==> src/rtl/fifo_rr_wr_arbiter_pkg.sv <==
// Shared types and constants for the round-robin FIFO write arbiter.
// The round-robin picker wraps by binary overflow, so NCH must stay a power of two.
package fifo_rr_wr_arbiter_pkg;

    localparam int NCH         = 4;
    localparam int DW          = 8;
    localparam int FIFO_DEPTH  = 64;
    localparam int FIFO_THRESH = 32;
    localparam int IDX_W       = $clog2(NCH);
    localparam int CNT_W       = 5;

    typedef enum logic {
        IDLE  = 1'b0,
        BURST = 1'b1
    } state_e;

    typedef logic [IDX_W-1:0] ch_idx_t;

endpackage

==> src/rtl/fifo_rr_wr_arbiter_rr_pick.sv <==
// Combinational round-robin selector: first set bit of elig_i after pivot_i, with wrap.
module fifo_rr_wr_arbiter_rr_pick
    import fifo_rr_wr_arbiter_pkg::*;
(
    input  logic [NCH-1:0] elig_i,
    input  ch_idx_t        pivot_i,
    output ch_idx_t        idx_o,
    output logic           valid_o
);

    ch_idx_t cand;

    // Scan from the farthest offset down so the nearest candidate after the pivot wins.
    always_comb begin
        idx_o   = '0;
        valid_o = 1'b0;
        cand    = '0;
        for (int k = NCH; k >= 1; k--) begin
            cand = pivot_i + IDX_W'(k);
            if (elig_i[cand]) begin
                idx_o   = cand;
                valid_o = 1'b1;
            end
        end
    end

endmodule

==> src/rtl/fifo_rr_wr_arbiter.sv <==
// Round-robin write arbiter: four producers share one FIFO write port in bounded bursts,
// with low-priority channels held off while the FIFO is at or above half full.
module fifo_rr_wr_arbiter
    import fifo_rr_wr_arbiter_pkg::*;
#(
    parameter int             MAX_BURST  = 8,
    parameter logic [NCH-1:0] HIPRI_MASK = 4'b0001
) (
    input  logic              clk,
    input  logic              rst,
    input  logic [NCH-1:0]    req,
    input  logic [NCH*DW-1:0] req_data,
    input  logic [NCH-1:0]    req_last,
    output logic [NCH-1:0]    gnt,
    output logic              fifo_wr_en,
    output logic [DW-1:0]     fifo_buf_in,
    input  logic              fifo_buf_full,
    input  logic              fifo_threshold,
    input  logic              fifo_overflow,
    output logic [IDX_W-1:0]  owner,
    output logic              busy,
    output logic              err_ovf
);

    localparam logic [CNT_W-1:0] LAST_BEAT = CNT_W'(MAX_BURST - 1);

    state_e             state_q, state_d;
    ch_idx_t            owner_q, owner_d;
    logic [CNT_W-1:0]   beat_cnt_q, beat_cnt_d;
    logic               busy_q;
    logic               err_ovf_q;

    logic [NCH-1:0]     elig;
    ch_idx_t            pick_idx;
    logic               pick_valid;
    logic               beat_ok;

    assign elig = fifo_threshold ? (req & HIPRI_MASK) : req;

    fifo_rr_wr_arbiter_rr_pick u_pick (
        .elig_i  (elig),
        .pivot_i (owner_q),
        .idx_o   (pick_idx),
        .valid_o (pick_valid)
    );

    // Reset gating keeps a burst that is being aborted from writing in the reset cycle.
    assign beat_ok     = (state_q == BURST) && req[owner_q] && !fifo_buf_full && !rst;
    assign fifo_wr_en  = beat_ok;
    assign fifo_buf_in = beat_ok ? req_data[owner_q*DW +: DW] : '0;

    generate
        for (genvar gi = 0; gi < NCH; gi++) begin : g_gnt
            assign gnt[gi] = beat_ok && (owner_q == IDX_W'(gi));
        end
    endgenerate

    always_comb begin
        state_d    = state_q;
        owner_d    = owner_q;
        beat_cnt_d = beat_cnt_q;
        case (state_q)
            IDLE: begin
                if (pick_valid) begin
                    state_d    = BURST;
                    owner_d    = pick_idx;
                    beat_cnt_d = '0;
                end
            end
            BURST: begin
                if (!req[owner_q]) begin
                    state_d = IDLE;
                end else if (beat_ok) begin
                    beat_cnt_d = beat_cnt_q + 1'b1;
                    if (req_last[owner_q] || (beat_cnt_q == LAST_BEAT)) begin
                        state_d = IDLE;
                    end
                end
            end
            default: state_d = IDLE;
        endcase
    end

    always_ff @(posedge clk) begin
        if (rst) begin
            state_q    <= IDLE;
            owner_q    <= IDX_W'(NCH - 1);
            beat_cnt_q <= '0;
            busy_q     <= 1'b0;
            err_ovf_q  <= 1'b0;
        end else begin
            state_q    <= state_d;
            owner_q    <= owner_d;
            beat_cnt_q <= beat_cnt_d;
            busy_q     <= (state_d == BURST);
            err_ovf_q  <= err_ovf_q | fifo_overflow;
        end
    end

    assign owner   = owner_q;
    assign busy    = busy_q;
    assign err_ovf = err_ovf_q;

endmodule

==> config.mk <==
export PLATFORM = ihp-sg13g2
export DESIGN_NAME = fifo_rr_wr_arbiter
export DESIGN_NICKNAME = d
export VERILOG_FILES = /design/src/rtl/fifo_rr_wr_arbiter_pkg.sv /design/src/rtl/fifo_rr_wr_arbiter_rr_pick.sv /design/src/rtl/fifo_rr_wr_arbiter.sv
export SDC_FILE = /design/constraint.sdc
export NUM_CORES = 1
export LEC_CHECK = 0
export BUFFER_PORTS_ARGS = -buffer_cell sg13g2_buf_2
export CELL_PAD_IN_SITES_DETAIL_PLACEMENT = 1
export CELL_PAD_IN_SITES_GLOBAL_PLACEMENT = 1
export CORE_MARGIN = 20
export CORE_UTILIZATION = 36
export DETAILED_ROUTE_END_ITERATION = 7
export PLACE_DENSITY = 0.91
export SETUP_SLACK_MARGIN = 0.5
export SYNTH_ARGS = -nofsm -noshare
export SYNTH_HDL_FRONTEND = slang
export SYNTH_SLANG_ARGS = --single-unit
==> constraint.sdc <==
create_clock -name clk -period 2.2 [get_ports clk]
set_clock_uncertainty 0.2 [all_clocks]
set_input_delay 0.11 -clock clk [delete_from_list [all_inputs] [get_ports clk]]
set_output_delay 0.11 -clock clk [all_outputs]
set_load 0.05 [all_outputs]
After elaboration in Yosys (flattened, before gate mapping)
Cells that the tools add are included.
- flip-flop bits (word level): 9
- input port bits: 45
- output and inout bits: 17
- add/sub/neg operators: 4
- magnitude comparators: 4
- equal/unequal tests: 8
- shifts and indexed selects: 1
- multiplexer cells: 31
- bitwise operators: 2
- reduce and logical (&&, ||, !) cells: 13
- operators with widths (cell ; count):
    $shiftx A32 B6 Y8 ; 1
    $mux W5 ; 3
    $mux W1 ; 14
    $bmux W1 S2 ; 6
    $lt A2 B3 Y1 const B ; 4
    $pmux W5 S2 ; 1
    $mux W2 ; 4
    $mux W8 ; 1
    $logic_and A1 B1 Y1 ; 7
    $reduce_and A3 Y1 ; 2
    $add A5 B1 Y5 const B ; 1
    $eq A5 B3 Y1 const B ; 1
    $add A2 B2 Y2 const B ; 2
    $eq A2 B2 Y1 const B ; 2
    $mux W4 ; 1
    $ne A2 B1 Y1 const B ; 2
    $ne A4 B4 Y1 const B ; 1
    $add A2 B1 Y2 const B ; 1
    $eq A2 B1 Y1 const B ; 1
    $logic_not A1 Y1 ; 2
    $logic_not A2 Y1 ; 1
    $ne A2 B2 Y1 const B ; 1
    $pmux W1 S2 ; 1
    $logic_or A1 B1 Y1 ; 1
    other kinds (2) ; 2

Longest topological paths before layout
Gate-level depths: netlist of the first run.
- word-level depth: 9
- depth in mapped cells: 6
- depth with buffers taken out: 5

Cells and area by module
Synthesis of the first run repeated with hierarchy kept, for this count alone.
- cells, all modules: 106
- area, all modules: 1625.7 um^2
- by module, submodules not included (module ; times used ; cells each ; area each (um^2) ; sequential area each (um^2)):
    fifo_rr_wr_arbiter ; 1 ; 91 ; 1484.2 ; 440.9
    fifo_rr_wr_arbiter_rr_pick ; 1 ; 15 ; 141.5 ; 0.0

Worst setup path before layout of the first run
No wires, ideal clock.
- path kind: register -> output
- from: register owner_q[1], in the netlist owner[1]
- to: output gnt[2]
- data arrival time: 1317 ps
- data required time: 1890 ps
- setup slack: 573 ps
- cell stages (with the launch flop): 5
- cell sequence: dfrbpq_1 -> buf_8 -> buf_1 -> nand3_1 -> nor3_1
- cells in the longest elaborated chain, start to end: 6
- elaborated cells between the ends (all ways): 7
- those cells by class: eq/ne (1); mux (2); reduce/logical (4)
- RTL lines (what ; RTL line ; RTL):
    start, declared ; fifo_rr_wr_arbiter.sv:28 ; ch_idx_t owner_q, owner_d;
    start signal, assigned ; fifo_rr_wr_arbiter.sv:87 ; owner_q <= IDX_W'(NCH - 1);
    start signal, assigned ; fifo_rr_wr_arbiter.sv:93 ; owner_q <= owner_d;
    $bmux W1 S2 ; fifo_rr_wr_arbiter.sv:48 ; assign beat_ok = (state_q == BURST) && req[owner_q] && !fifo_buf_full && !rst;
    $mux W1 (implied by the code) ; fifo_rr_wr_arbiter.sv:48 ;
    $logic_and A1 B1 Y1 (3 in series) ; fifo_rr_wr_arbiter.sv:48 ;
    $logic_and A1 B1 Y1 * ; fifo_rr_wr_arbiter.sv:54 ; assign gnt[gi] = beat_ok && (owner_q == IDX_W'(gi));
    end, declared ; fifo_rr_wr_arbiter.sv:14 ; output logic [NCH-1:0] gnt,
Mark *: on every way between the ends. The rest lies on a longest branch, timed or not. The select of a mux whose other input is x is not followed.

Final worst setup path of the first run
- from: register owner_q[1], in the netlist owner[1]
- to: output fifo_buf_in[4]
- cells in the longest elaborated chain, start to end: 6
- elaborated cells between the ends (all ways): 7
- those cells by class: shift (1); mux (3); reduce/logical (3)
- RTL lines (what ; RTL line ; RTL):
    branches (longest 5 deep; another with $shiftx A32 B6 Y8) ; n/a ;
    $mux W8 * ; fifo_rr_wr_arbiter.sv:50 ; assign fifo_buf_in = beat_ok ? req_data[owner_q*DW +: DW] : '0;
    end, declared ; fifo_rr_wr_arbiter.sv:16 ; output logic [DW-1:0] fifo_buf_in,
Mark *: on every way between the ends. The select of a mux whose other input is x is not followed.

==> metrics, run 1 <==
final WL=5.770 mm; Yosys reg bits=9; final setup TNS=0 ns; Synthesis Warnings=1; sequential element share of the synthesized area=0.2662; Mean Syn Cell Area=14.92 sq um; non-filler cells in the finished layout=189; dpl cells=182; Via Count=1114; post-route minimum period=1.566 ns; first-pass GRT wire length=8.524 mm; fraction of layout cells with a size suffix above 1=0.3492; Final setup viols=0; Slew HR=0.9017; CP peak stage delay=0.26 ns; max-fanout violation count=0; fillers=338; Chip Height=107.8 um; FF+latch area=440.9 sq um; clock sink count=9; Multi-input gate area=0.001103 sq mm; routability-driven placement congestion ratio=0.5494; largest net degree at the start of global routing=9; Clock Power Share=0.122; initial antenna violation count=0; Area contributors post-synth=dfrbpq_1, mux4_1, nor2b_1, o21ai_1, nor2_1; switching fraction of total power=0.2886; First-pass DRT Iterations=4; worst-path fanout max=8; PD cells=231.6 mW/mm^2; Sequential Power Share=0.443; drt drc=0; total net switching power=0.0001563 W; Core Area=0.004318 sq mm; post-synth top area cell=dfrbpq_1; ant diodes=0; P_int=0.0003852 W; Clk Tree Root Cell=buf_2; worst min-delay path category=in2reg; H-tree depth=1; Reg2Reg Launch Point=owner[0]; Die ar.=0.01163 sq mm; initial core utilization=0.3836; CP required=1.89 ns; fmax=638.5 MHz; final hold vios=0; Critical-path top delay cell=mux4_1; FF-to-FF path depth=6; worst skew pair latency=0.16 ns; crit end category=primary output; slew of the pin with the lowest slew margin=0.2465 ns; delay-heaviest family, CP=buffers and inverters; area delta synth->final=41.18%; Taps Inserted=0; Synth cell types=25; number of global-route vias before repair=1150; drt first-iter violations=68; hpwl dp=4.979 mm; global-route usage over all layers=0.07094; Routed Antenna Nets=0; flop-to-flop setup slack=0.69 ns; Port Buffers=61; Rows=17; status=complete, no violations; total gr overflow=0; Buf+Inv Stages, Crit Path=3; Lkg Pwr=113.1 nW; Cells after Synth=111; Slew Limit Fails=0; hold path start=req[0]; critical path depth=5; Primary FF master, synth=dfrbpq_1; critical path startpoint category=register; DR vias/cell=5.894; DR WL/cell=30.53 um; Worst-path clk slew=0.06 ns; CTS Buf Count=3; CP arrival=1.26 ns; RSZ-0062 raised after global routing=no; Nets=235; area fraction of the dominant cell type after synthesis=0.2662; IO Count=62; TritonCTS clock tree=built; crit-path cells=buf_1 -> buf_2 -> mux4_1 -> nor2b_1 -> buf_2; Critical Path End=fifo_buf_in[4]; most used cell along the critical path=buf_2; Comb pwr share=0.434; Tcrit/Tclk final=0.7119; synthesized area=0.001657 sq mm; Setup crit start=owner[1]; max_cap viols=0; Die Width=107.8 um; Setup CP Type=reg2out; Worst R2R End=beat_cnt_q[0]; worst-case clock buffer depth=2; VDD IR max=2.074 mV
## worst min-delay path by stage
| stage | endpoint | slack, ns | depth (start not counted) |
|---|---|---|---|
| after CTS | owner[1] | 0.02 | 3 |
| after floorplan | err_ovf | 0.02 | 2 |
| after detailed placement | busy | 0.06 | 2 |
| final | owner[1] | 0.02 | 3 |
| after global routing | owner[1] | 0.03 | 3 |
| after global placement | busy | 0.06 | 2 |
## stage by stage
| stage | setup slack [ns] | hold WS [ns] | total power, W | utilization | cell area [sq um] |
|---|---|---|---|---|---|
| 3_3_place_gp | 0.7205 | 0.06267 | 0.0004650 | 0.5218 | 2253 |
| 4_1_cts | 0.5176 | 0.02017 | 0.0005422 | 0.5387 | 2326 |
| 6_report | 0.6338 | 0.01875 | 0.0005416 | 0.5416 | 2339 |
| 5_1_grt | 0.5057 | 0.03116 | 0.0005657 | 0.5416 | 2339 |
| 2_1_floorplan | 0.5726 | 0.01785 | 0.0004124 | - | 1715 |
| 3_5_place_dp | 0.6628 | 0.06045 | 0.0004751 | 0.5218 | 2253 |
## metal layers
metal   track usage  wire, um  up-vias
Metal5            0         0        -
Metal4     0.004310       162        0
Metal1            -         -      569
Metal3      0.07740      1830       16
Metal2       0.2220      3777      529
## kinds of logic (layout without fill, tap and decap cells)
logic type | after synthesis | count (layout) | synth area share
compound gates | 22 | 22 | 0.1270
buf+inv | 14 | 84 | 0.07010
flops | 9 | 9 | 0.2662
mux | 10 | 10 | 0.2300
other cells | 1 | 9 | 0.004381
simple gates | 55 | 55 | 0.3023
## cell usage in the layout, fill, tap and decap left out, types with 9 or more instances in the layout
cell | synthesis | layout
nor2_1 | 12 | 12
tiehi | 1 | 9
mux4_1 | 10 | 10
dfrbpq_1 | 9 | 9
nor2b_1 | 10 | 10
nand3_1 | 9 | 9
buf_2 | 3 | 65
o21ai_1 | 10 | 10
inv_1 | 8 | 9
## flip-flops by register name (all words and copies together) (netlist names)
name,cells
beat_cnt_q,5
busy,1
err_ovf,1
owner,2
## cells in the mapped netlist (all sizes together), types with 3 or more instances
cell type and count:
nand3 9, a22oi 3, and2 7, nor2 12, nor3 3, mux4 10, dfrbpq 9, o21ai 10
inv 8, nand2b 3, nor2b 10, a21oi 8, buf 6
## worst reg2reg max path: cells and delay by family, from the launching register on
family,cells,stage delay [ns]
mux,1,0.29
buf+inv,1,0.15
flops,1,0.29
compound gates,1,0.07
simple gates,3,0.38
## power by group through the flow
stage | registers (W) | logic [W] | clock network, W
2_1_floorplan | 0.000257 | 0.000156 | 0
4_1_cts | 0.000240 | 0.000234 | 0.0000682
3_5_place_dp | 0.000244 | 0.000232 | 0
5_1_grt | 0.000241 | 0.000251 | 0.0000742
6_report | 0.000240 | 0.000235 | 0.0000663
3_3_place_gp | 0.000243 | 0.000222 | 0
## timing repair
item,in CTS,in global routing
endpoints found under the setup margin,3,6
gates resized for setup,0,2
setup buffers,1,0
hold buffers,2,0
pin swaps,0,0
hold endpoints to repair,3,0
## area by class of cell
type | count | share of cell area
Tie cell | 9 | 0.02793
Timing Repair Buffer | 72 | 0.2793
Multi-Input combinational cell | 87 | 0.4717
Clock buffer | 3 | 0.01164
Sequential cell | 9 | 0.1885
Clock inverter | 1 | 0.002327
Inverter | 8 | 0.01862
Power figures use the tool's default switching activity.
==> inputs of run 2 (changes only) <==
Settings changed: ABC_AREA set to 1, CORE_UTILIZATION 36 to 32, PLACE_DENSITY 0.91 to 0.85.
Clock period 2.2 ns to 1.51 ns, I/O delays scaled along.
==> metrics, run 2 <==
Metal2 Wirelength=4.755 mm (+26%); Synth cell types=22 (-12%); commonest non-fill, non-tap cell in the layout=buf_2; Post-Place Worst Slack=0.06605 ns (-0.5968 ns); post-synth top area cell=dfrbpq_1; global-route usage over all layers=0.07558 (+0.004639); xor-xnor portion of the synthesized cell area=0 (unchanged); post-route minimum period=1.539 ns; Buf+Inv Stages, Crit Path=4 (+1); Routed Antenna Nets=0 (unchanged); final hold slack=0.03880 ns (+0.02005 ns); non-filler cells in the finished layout=254 (+34%); Area after DPL=0.002424 sq mm (+7.6%); hpwl dp=4.982 mm (about the same); failing checks=setup timing; most flop-heavy register=beat_cnt_q; area delta synth->final=75.82%; total power draw=0.001828 W (+240%); DR WL/cell=28.52 um (-6.6%); flop-to-flop setup slack=0.02 ns (-0.67 ns); worst-path fanout max=8 (unchanged); max-fanout violation count=0 (unchanged); Via Count=1441 (+29%); worst min-delay path category=in2reg; synthesized area=0.001711 sq mm (+3.3%); post-synthesis compound-gate area fraction=0.2170 (+0.09005); VDD IR max=4.019 mV (+94%); largest family of logic cells by synthesized area=simple AND/OR/NAND/NOR gates; dpl cells=226 (+24%); post-route cell area=0.003008 sq mm (+29%); Yosys reg bits=9 (unchanged); Slew Limit Fails=0 (unchanged); Mean Syn Cell Area=11.33 sq um (-24%); CP arrival=1.26 ns (about the same); CP peak stage delay=0.23 ns (-0.03 ns); routability-driven placement congestion ratio=0.4846 (-12%); fraction of layout cells with a size suffix above 1=0.4606 (+0.1114); FF+latch area=444.5 sq um (+0.82%); Cells after Synth=151 (+36%); first-pass GRT wire length=10.40 mm (+22%); max FFs per register=5 (unchanged); crit-path cells=buf_1 -> nor2_2 -> a22oi_1 -> nand2_2 -> nand3_1 -> buf_4 -> buf_16 -> nor2b_2 -> buf_8; area fraction of the dominant cell type after synthesis=0.2578 (-0.008372); total net switching power=0.0008146 W (+420%); max_cap viols=0 (unchanged); IO Count=62 (unchanged); Die Width=113.1 um (+4.9%); Sequential Power Share=0.255 (-0.188); RSZ-0062 raised after global routing=yes; Rows=18 (+1); switching fraction of total power=0.4455 (+0.1569); Critical-path top delay cell=dfrbpq_2; ant diodes=0 (unchanged); Setup CP Type=reg2out; drt drc=0 (unchanged); most common cell in the netlist=nand2_1; clock sink count=9 (unchanged); Die ar.=0.01280 sq mm (+10%); worst-case clock buffer depth=2 (unchanged); mux contribution to synthesized area=0 (-0.2300); Core Area=0.004964 sq mm (+15%); CTS Buf Count=3 (unchanged); drt first-iter violations=77 (+13%); sequential element share of the synthesized area=0.2578 (-0.008372); TritonCTS clock tree=built; PD cells=607.8 mW/mm^2 (+160%); Port Buffers=61 (unchanged); WL Metal4=185 um (+14%); initial antenna violation count=0 (unchanged); fmax=649.9 MHz; DR vias/cell=5.673 (-3.7%); Synthesis Warnings=1 (unchanged); Clock Power Share=0.073 (-0.049); Final setup viols=8 (+8); fillers=400 (+18%); Tcrit/Tclk final=1.019; Area contributors post-synth=dfrbpq_1, a22oi_1, nand2_1, a21oi_1, nand3_1; Clk Tree Root Cell=buf_4; Taps Inserted=0 (unchanged); final WL=7.244 mm (+26%); final hold vios=0 (unchanged); H-tree depth=1 (unchanged); Simple-Gate Fraction of Synth Area=0.4042 (+0.1019); crit end category=primary output; Worst-path clk slew=0.04 ns (-0.02 ns); most frequent cells in the layout=buf_2, buf_1, nand2_1; status=finished with violations; Primary FF master, synth=dfrbpq_1; P_int=0.001014 W (+160%); Chip Height=113.1 um (+4.9%); Slew HR=0.9251 (+0.02337); slew of the pin with the lowest slew margin=0.1879 ns (-0.05861 ns); commonest cells in the netlist=nand2_1, a22oi_1, a21oi_1; Multi-input gate area=0.001156 sq mm (+4.8%); delay-heaviest family, CP=buffers and inverters; critical path startpoint category=register; largest net degree at the start of global routing=9 (unchanged); Metal3 wire length=2.303 mm (+26%); initial core utilization=0.3447 (-0.03895); total gr overflow=0 (unchanged); First-pass DRT Iterations=4 (unchanged); Lkg Pwr=116.0 nW (+2.5%); Comb pwr share=0.672 (+0.238); CP required=1.23 ns (-0.66 ns); number of global-route vias before repair=1463 (+27%); Nets=300 (+28%); setup ws final=-0.02875 ns (-0.6626 ns); worst skew pair latency=0.17 ns (about the same)
run 2: tightest hold or removal path, stage by stage:
cell and delay, ns:
buf_2 0.05, a22oi_1 0.06, nand3_1 0.05, nand2_1 0.05, nand3_1 0.04, a21oi_1 0.06
run 2: layout make-up:
class,instances,area share
Clock inverter,1,0.001809
Sequential cell,9,0.1478
Inverter,16,0.03800
Clock buffer,3,0.01448
Tie cell,9,0.02171
Timing Repair Buffer,99,0.3920
Multi-Input combinational cell,117,0.3842
run 2: metal layers:
layer	GRT usage	share of wire	up-vias
Metal3	0.08958	0.32	27
Metal5	0	0	-
Metal4	0	0.026	0
Metal2	0.2319	0.66	694
Metal1	-	-	720
run 2: final timing paths:
| path | start | endpoint | cells past startpoint |
|---|---|---|---|
| max | owner[0] | gnt[1] | 9 |
| min | req_last[3] | busy | 6 |
| max reg2reg | owner[0] | beat_cnt_q[0] | 14 |
| min reg2reg | err_ovf | err_ovf | 2 |
run 2: through the flow:
| step | setup TNS, ns | util |
|---|---|---|
| after floorplan | 0 | - |
| after global placement | 0 | 0.4883 |
| after detailed placement | 0 | 0.4883 |
| after CTS | 0 | 0.5914 |
| after global routing | -0.8619 | 0.6060 |
| final | -0.08448 | 0.6060 |
run 2: logic make-up (layout without fill, tap and decap cells):
family	count (synthesis)	count (layout)
other	1	9
buffers and inverters	24	119
AOI/OAI and AO/OA	37	37
DFF	9	9
and+or+nand+nor	80	80
run 2: what timing repair did:
action                     in CTS  in global routing
setup buffers                  14                  7
gates resized for setup        37                  8
hold buffers                    3                  0
pin swaps                       4                  4
hold endpoints to repair        3                  0
setup endpoints to repair      21                 21
run 2: power groups by stage:
stage | clock (W) | combinational [W] | sequential, W
CTS | 0.000134 | 0.00111 | 0.000463
global placement | 0 | 0.000934 | 0.000467
finish | 0.000134 | 0.00123 | 0.000466
floorplan | 0 | 0.000707 | 0.000506
detailed placement | 0 | 0.000946 | 0.000469
global route | 0.000143 | 0.00133 | 0.000472
==> inputs of run 3 (changes only) <==
--- a/constraint.sdc
+++ b/constraint.sdc
@@ -3,3 +3,3 @@
 set_input_delay 0.0755 -clock clk [delete_from_list [all_inputs] [get_ports clk]]
 set_output_delay 0.0755 -clock clk [all_outputs]
-set_load 0.05 [all_outputs]
+set_load 0.01 [all_outputs]
==> metrics, run 3 (synthesis gave the netlist of run 2 again) <==
Metal3 wire length=3.164 mm (+37%); WL Metal4=257 um (+39%); H-tree depth=1 (unchanged); clock sink count=9 (unchanged); total net switching power=0.0007693 W (-5.6%); Setup CP Type=reg2reg; worst-case clock buffer depth=2 (unchanged); Chip Height=113.1 um (unchanged); Routed Antenna Nets=0 (unchanged); Area after DPL=0.002390 sq mm (-1.4%); drt drc=0 (unchanged); Metal2 Wirelength=3.755 mm (-21%); DR WL/cell=27.50 um (-3.6%); CP arrival=1.35 ns (+0.09 ns); RSZ-0062 raised after global routing=yes; CTS Buf Count=3 (unchanged); Lkg Pwr=121.6 nW (+4.8%); area delta synth->final=64.47%; ant diodes=0 (unchanged); Die ar.=0.01280 sq mm (unchanged); First-pass DRT Iterations=4 (unchanged); worst-path fanout max=7 (-1); first-pass GRT wire length=9.446 mm (-9.2%); total gr overflow=0 (unchanged); TritonCTS clock tree=built; VDD IR max=8.506 mV (+110%); fraction of layout cells with a size suffix above 1=0.4636 (+0.002972); drt first-iter violations=134 (+74%); failing checks=setup timing; status=finished with violations; most flop-heavy register=beat_cnt_q; Nets=307 (+2.3%); hpwl dp=4.974 mm (-0.15%); number of global-route vias before repair=1415 (-3.3%); Clock Power Share=0.080 (+0.007); Core Area=0.004964 sq mm (unchanged); Tcrit/Tclk final=1.000 (-0.01897); PD cells=631.0 mW/mm^2 (+3.8%); Die Width=113.1 um (unchanged); worst skew pair latency=0.17 ns (about the same); commonest non-fill, non-tap cell in the layout=buf_2; Clk Tree Root Cell=buf_4; global-route usage over all layers=0.06786 (-0.007723); CP peak stage delay=0.25 ns (+0.02 ns); Slew Limit Fails=0 (unchanged); max FFs per register=5 (unchanged); crit end category=register; Critical-path top delay cell=dfrbpq_2; DR vias/cell=5.586 (-1.5%); max_cap viols=0 (unchanged); Sequential Power Share=0.264 (+0.009); routability-driven placement congestion ratio=0.5258 (+8.5%); final hold slack=0.05882 ns (+0.02003 ns); initial antenna violation count=0 (unchanged); slew of the pin with the lowest slew margin=0.1668 ns (-0.02105 ns); setup ws final=-0.0001047 ns (+0.02865 ns); critical path startpoint category=register; Taps Inserted=0 (unchanged); Worst-path clk slew=0.05 ns (about the same); max-fanout violation count=0 (unchanged); switching fraction of total power=0.4333 (-0.01229); crit-path cells=buf_1 -> nand3_1 -> nand2_1 -> nand2_2 -> nor2b_2 -> nand2_2 -> nand2_2 -> nand3_1 -> buf_4 -> nand2_1 -> a21oi_1; IO Count=62 (unchanged); post-route minimum period=1.510 ns (-0.02865 ns); CP required=1.35 ns (+0.12 ns); initial core utilization=0.3447 (unchanged); Slew HR=0.9335 (+0.008394); Rows=18 (unchanged); most used cell along the critical path=nand2_2; Final setup viols=1 (-7); final WL=7.177 mm (-0.92%); Port Buffers=61 (unchanged); post-route cell area=0.002814 sq mm (-6.5%); fmax=662.2 MHz (+1.9%); final hold vios=0 (unchanged); P_int=0.001006 W (-0.73%); Via Count=1458 (+1.2%); most frequent cells in the layout=buf_2, buf_1, a22oi_1; worst min-delay path category=in2reg; largest net degree at the start of global routing=9 (unchanged); Comb pwr share=0.655 (-0.017)
run 3: changes by cell type in the layout (fill, tap and decap cells not counted), moves of 2 or more:
cell,before,now
nand2_1,22,17
buf_2,54,65
buf_1,23,34
buf_8,15,2
nand2_2,13,18
buf_16,2,0
nor2_2,7,9
nor2_1,10,8
run 3: final timing paths:
path,endpoint,startpoint,slack (ns),cells after the start
hold / removal,busy,req_last[3],0.06,6
setup / recovery,beat_cnt_q[4],owner[0],-0.0001,11
hold reg to reg,err_ovf,err_ovf,0.12,2
setup reg to reg,beat_cnt_q[4],owner[0],-0.0001,11
run 3: layout make-up:
type,instances,area [sq um]
fill,396,2150
multi-input combinational,117,1187
timing repair buffer,106,961.6
sequential,9,444.5
inverter,16,107.1
tie,9,65.32
clock buffer,3,43.55
clock inverter,1,5.443
run 3: layer usage:
metal | up-vias | share of wire | track usage
Metal5 | - | 0 | 0
Metal1 | 732 | - | -
Metal2 | 684 | 0.52 | 0.1735
Metal3 | 42 | 0.44 | 0.1065
Metal4 | 0 | 0.036 | 0
run 3: metrics by stage:
step | power (W) | utilization | std cells | worst slack, ns | setup TNS, ns
final | 0.001776 | 0.5669 | 261 | -0.0001047 | -0.0001047
after global routing | 0.001908 | 0.5669 | 261 | -0.08339 | -0.6593
after CTS | 0.001611 | 0.5439 | 254 | 0.08609 | 0
after detailed placement | 0.001331 | 0.4814 | 226 | 0.08212 | 0
after global placement | 0.001312 | 0.4814 | 226 | 0.1062 | 0
after floorplan | 0.001131 | - | 159 | 0.1891 | 0
run 3: repair_timing:
action | CTS | global route
pin swaps | 6 | 6
hold buffers | 3 | 0
endpoints found under the hold margin | 3 | 0
setup endpoints to repair | 21 | 21
gates resized for setup | 11 | 17
setup buffers | 21 | 7
run 3: power groups by stage:
stage          Sequential [W]  Clock, W  Combinational (W)
5_1_grt              0.000473  0.000155            0.00128
3_3_place_gp         0.000466         0           0.000846
2_1_floorplan        0.000457         0           0.000673
4_1_cts              0.000462  0.000141            0.00101
6_report             0.000469  0.000143            0.00116
3_5_place_dp         0.000471         0           0.000861
run 3: critical path, delay by kind of cell (launching register included):
family / cells / cell delay (ns)
AND/OR/NAND/NOR: 8 / 0.57
flip-flops: 1 / 0.25
buffers and inverters: 2 / 0.23
AO/OA/AOI/OAI: 1 / 0.11
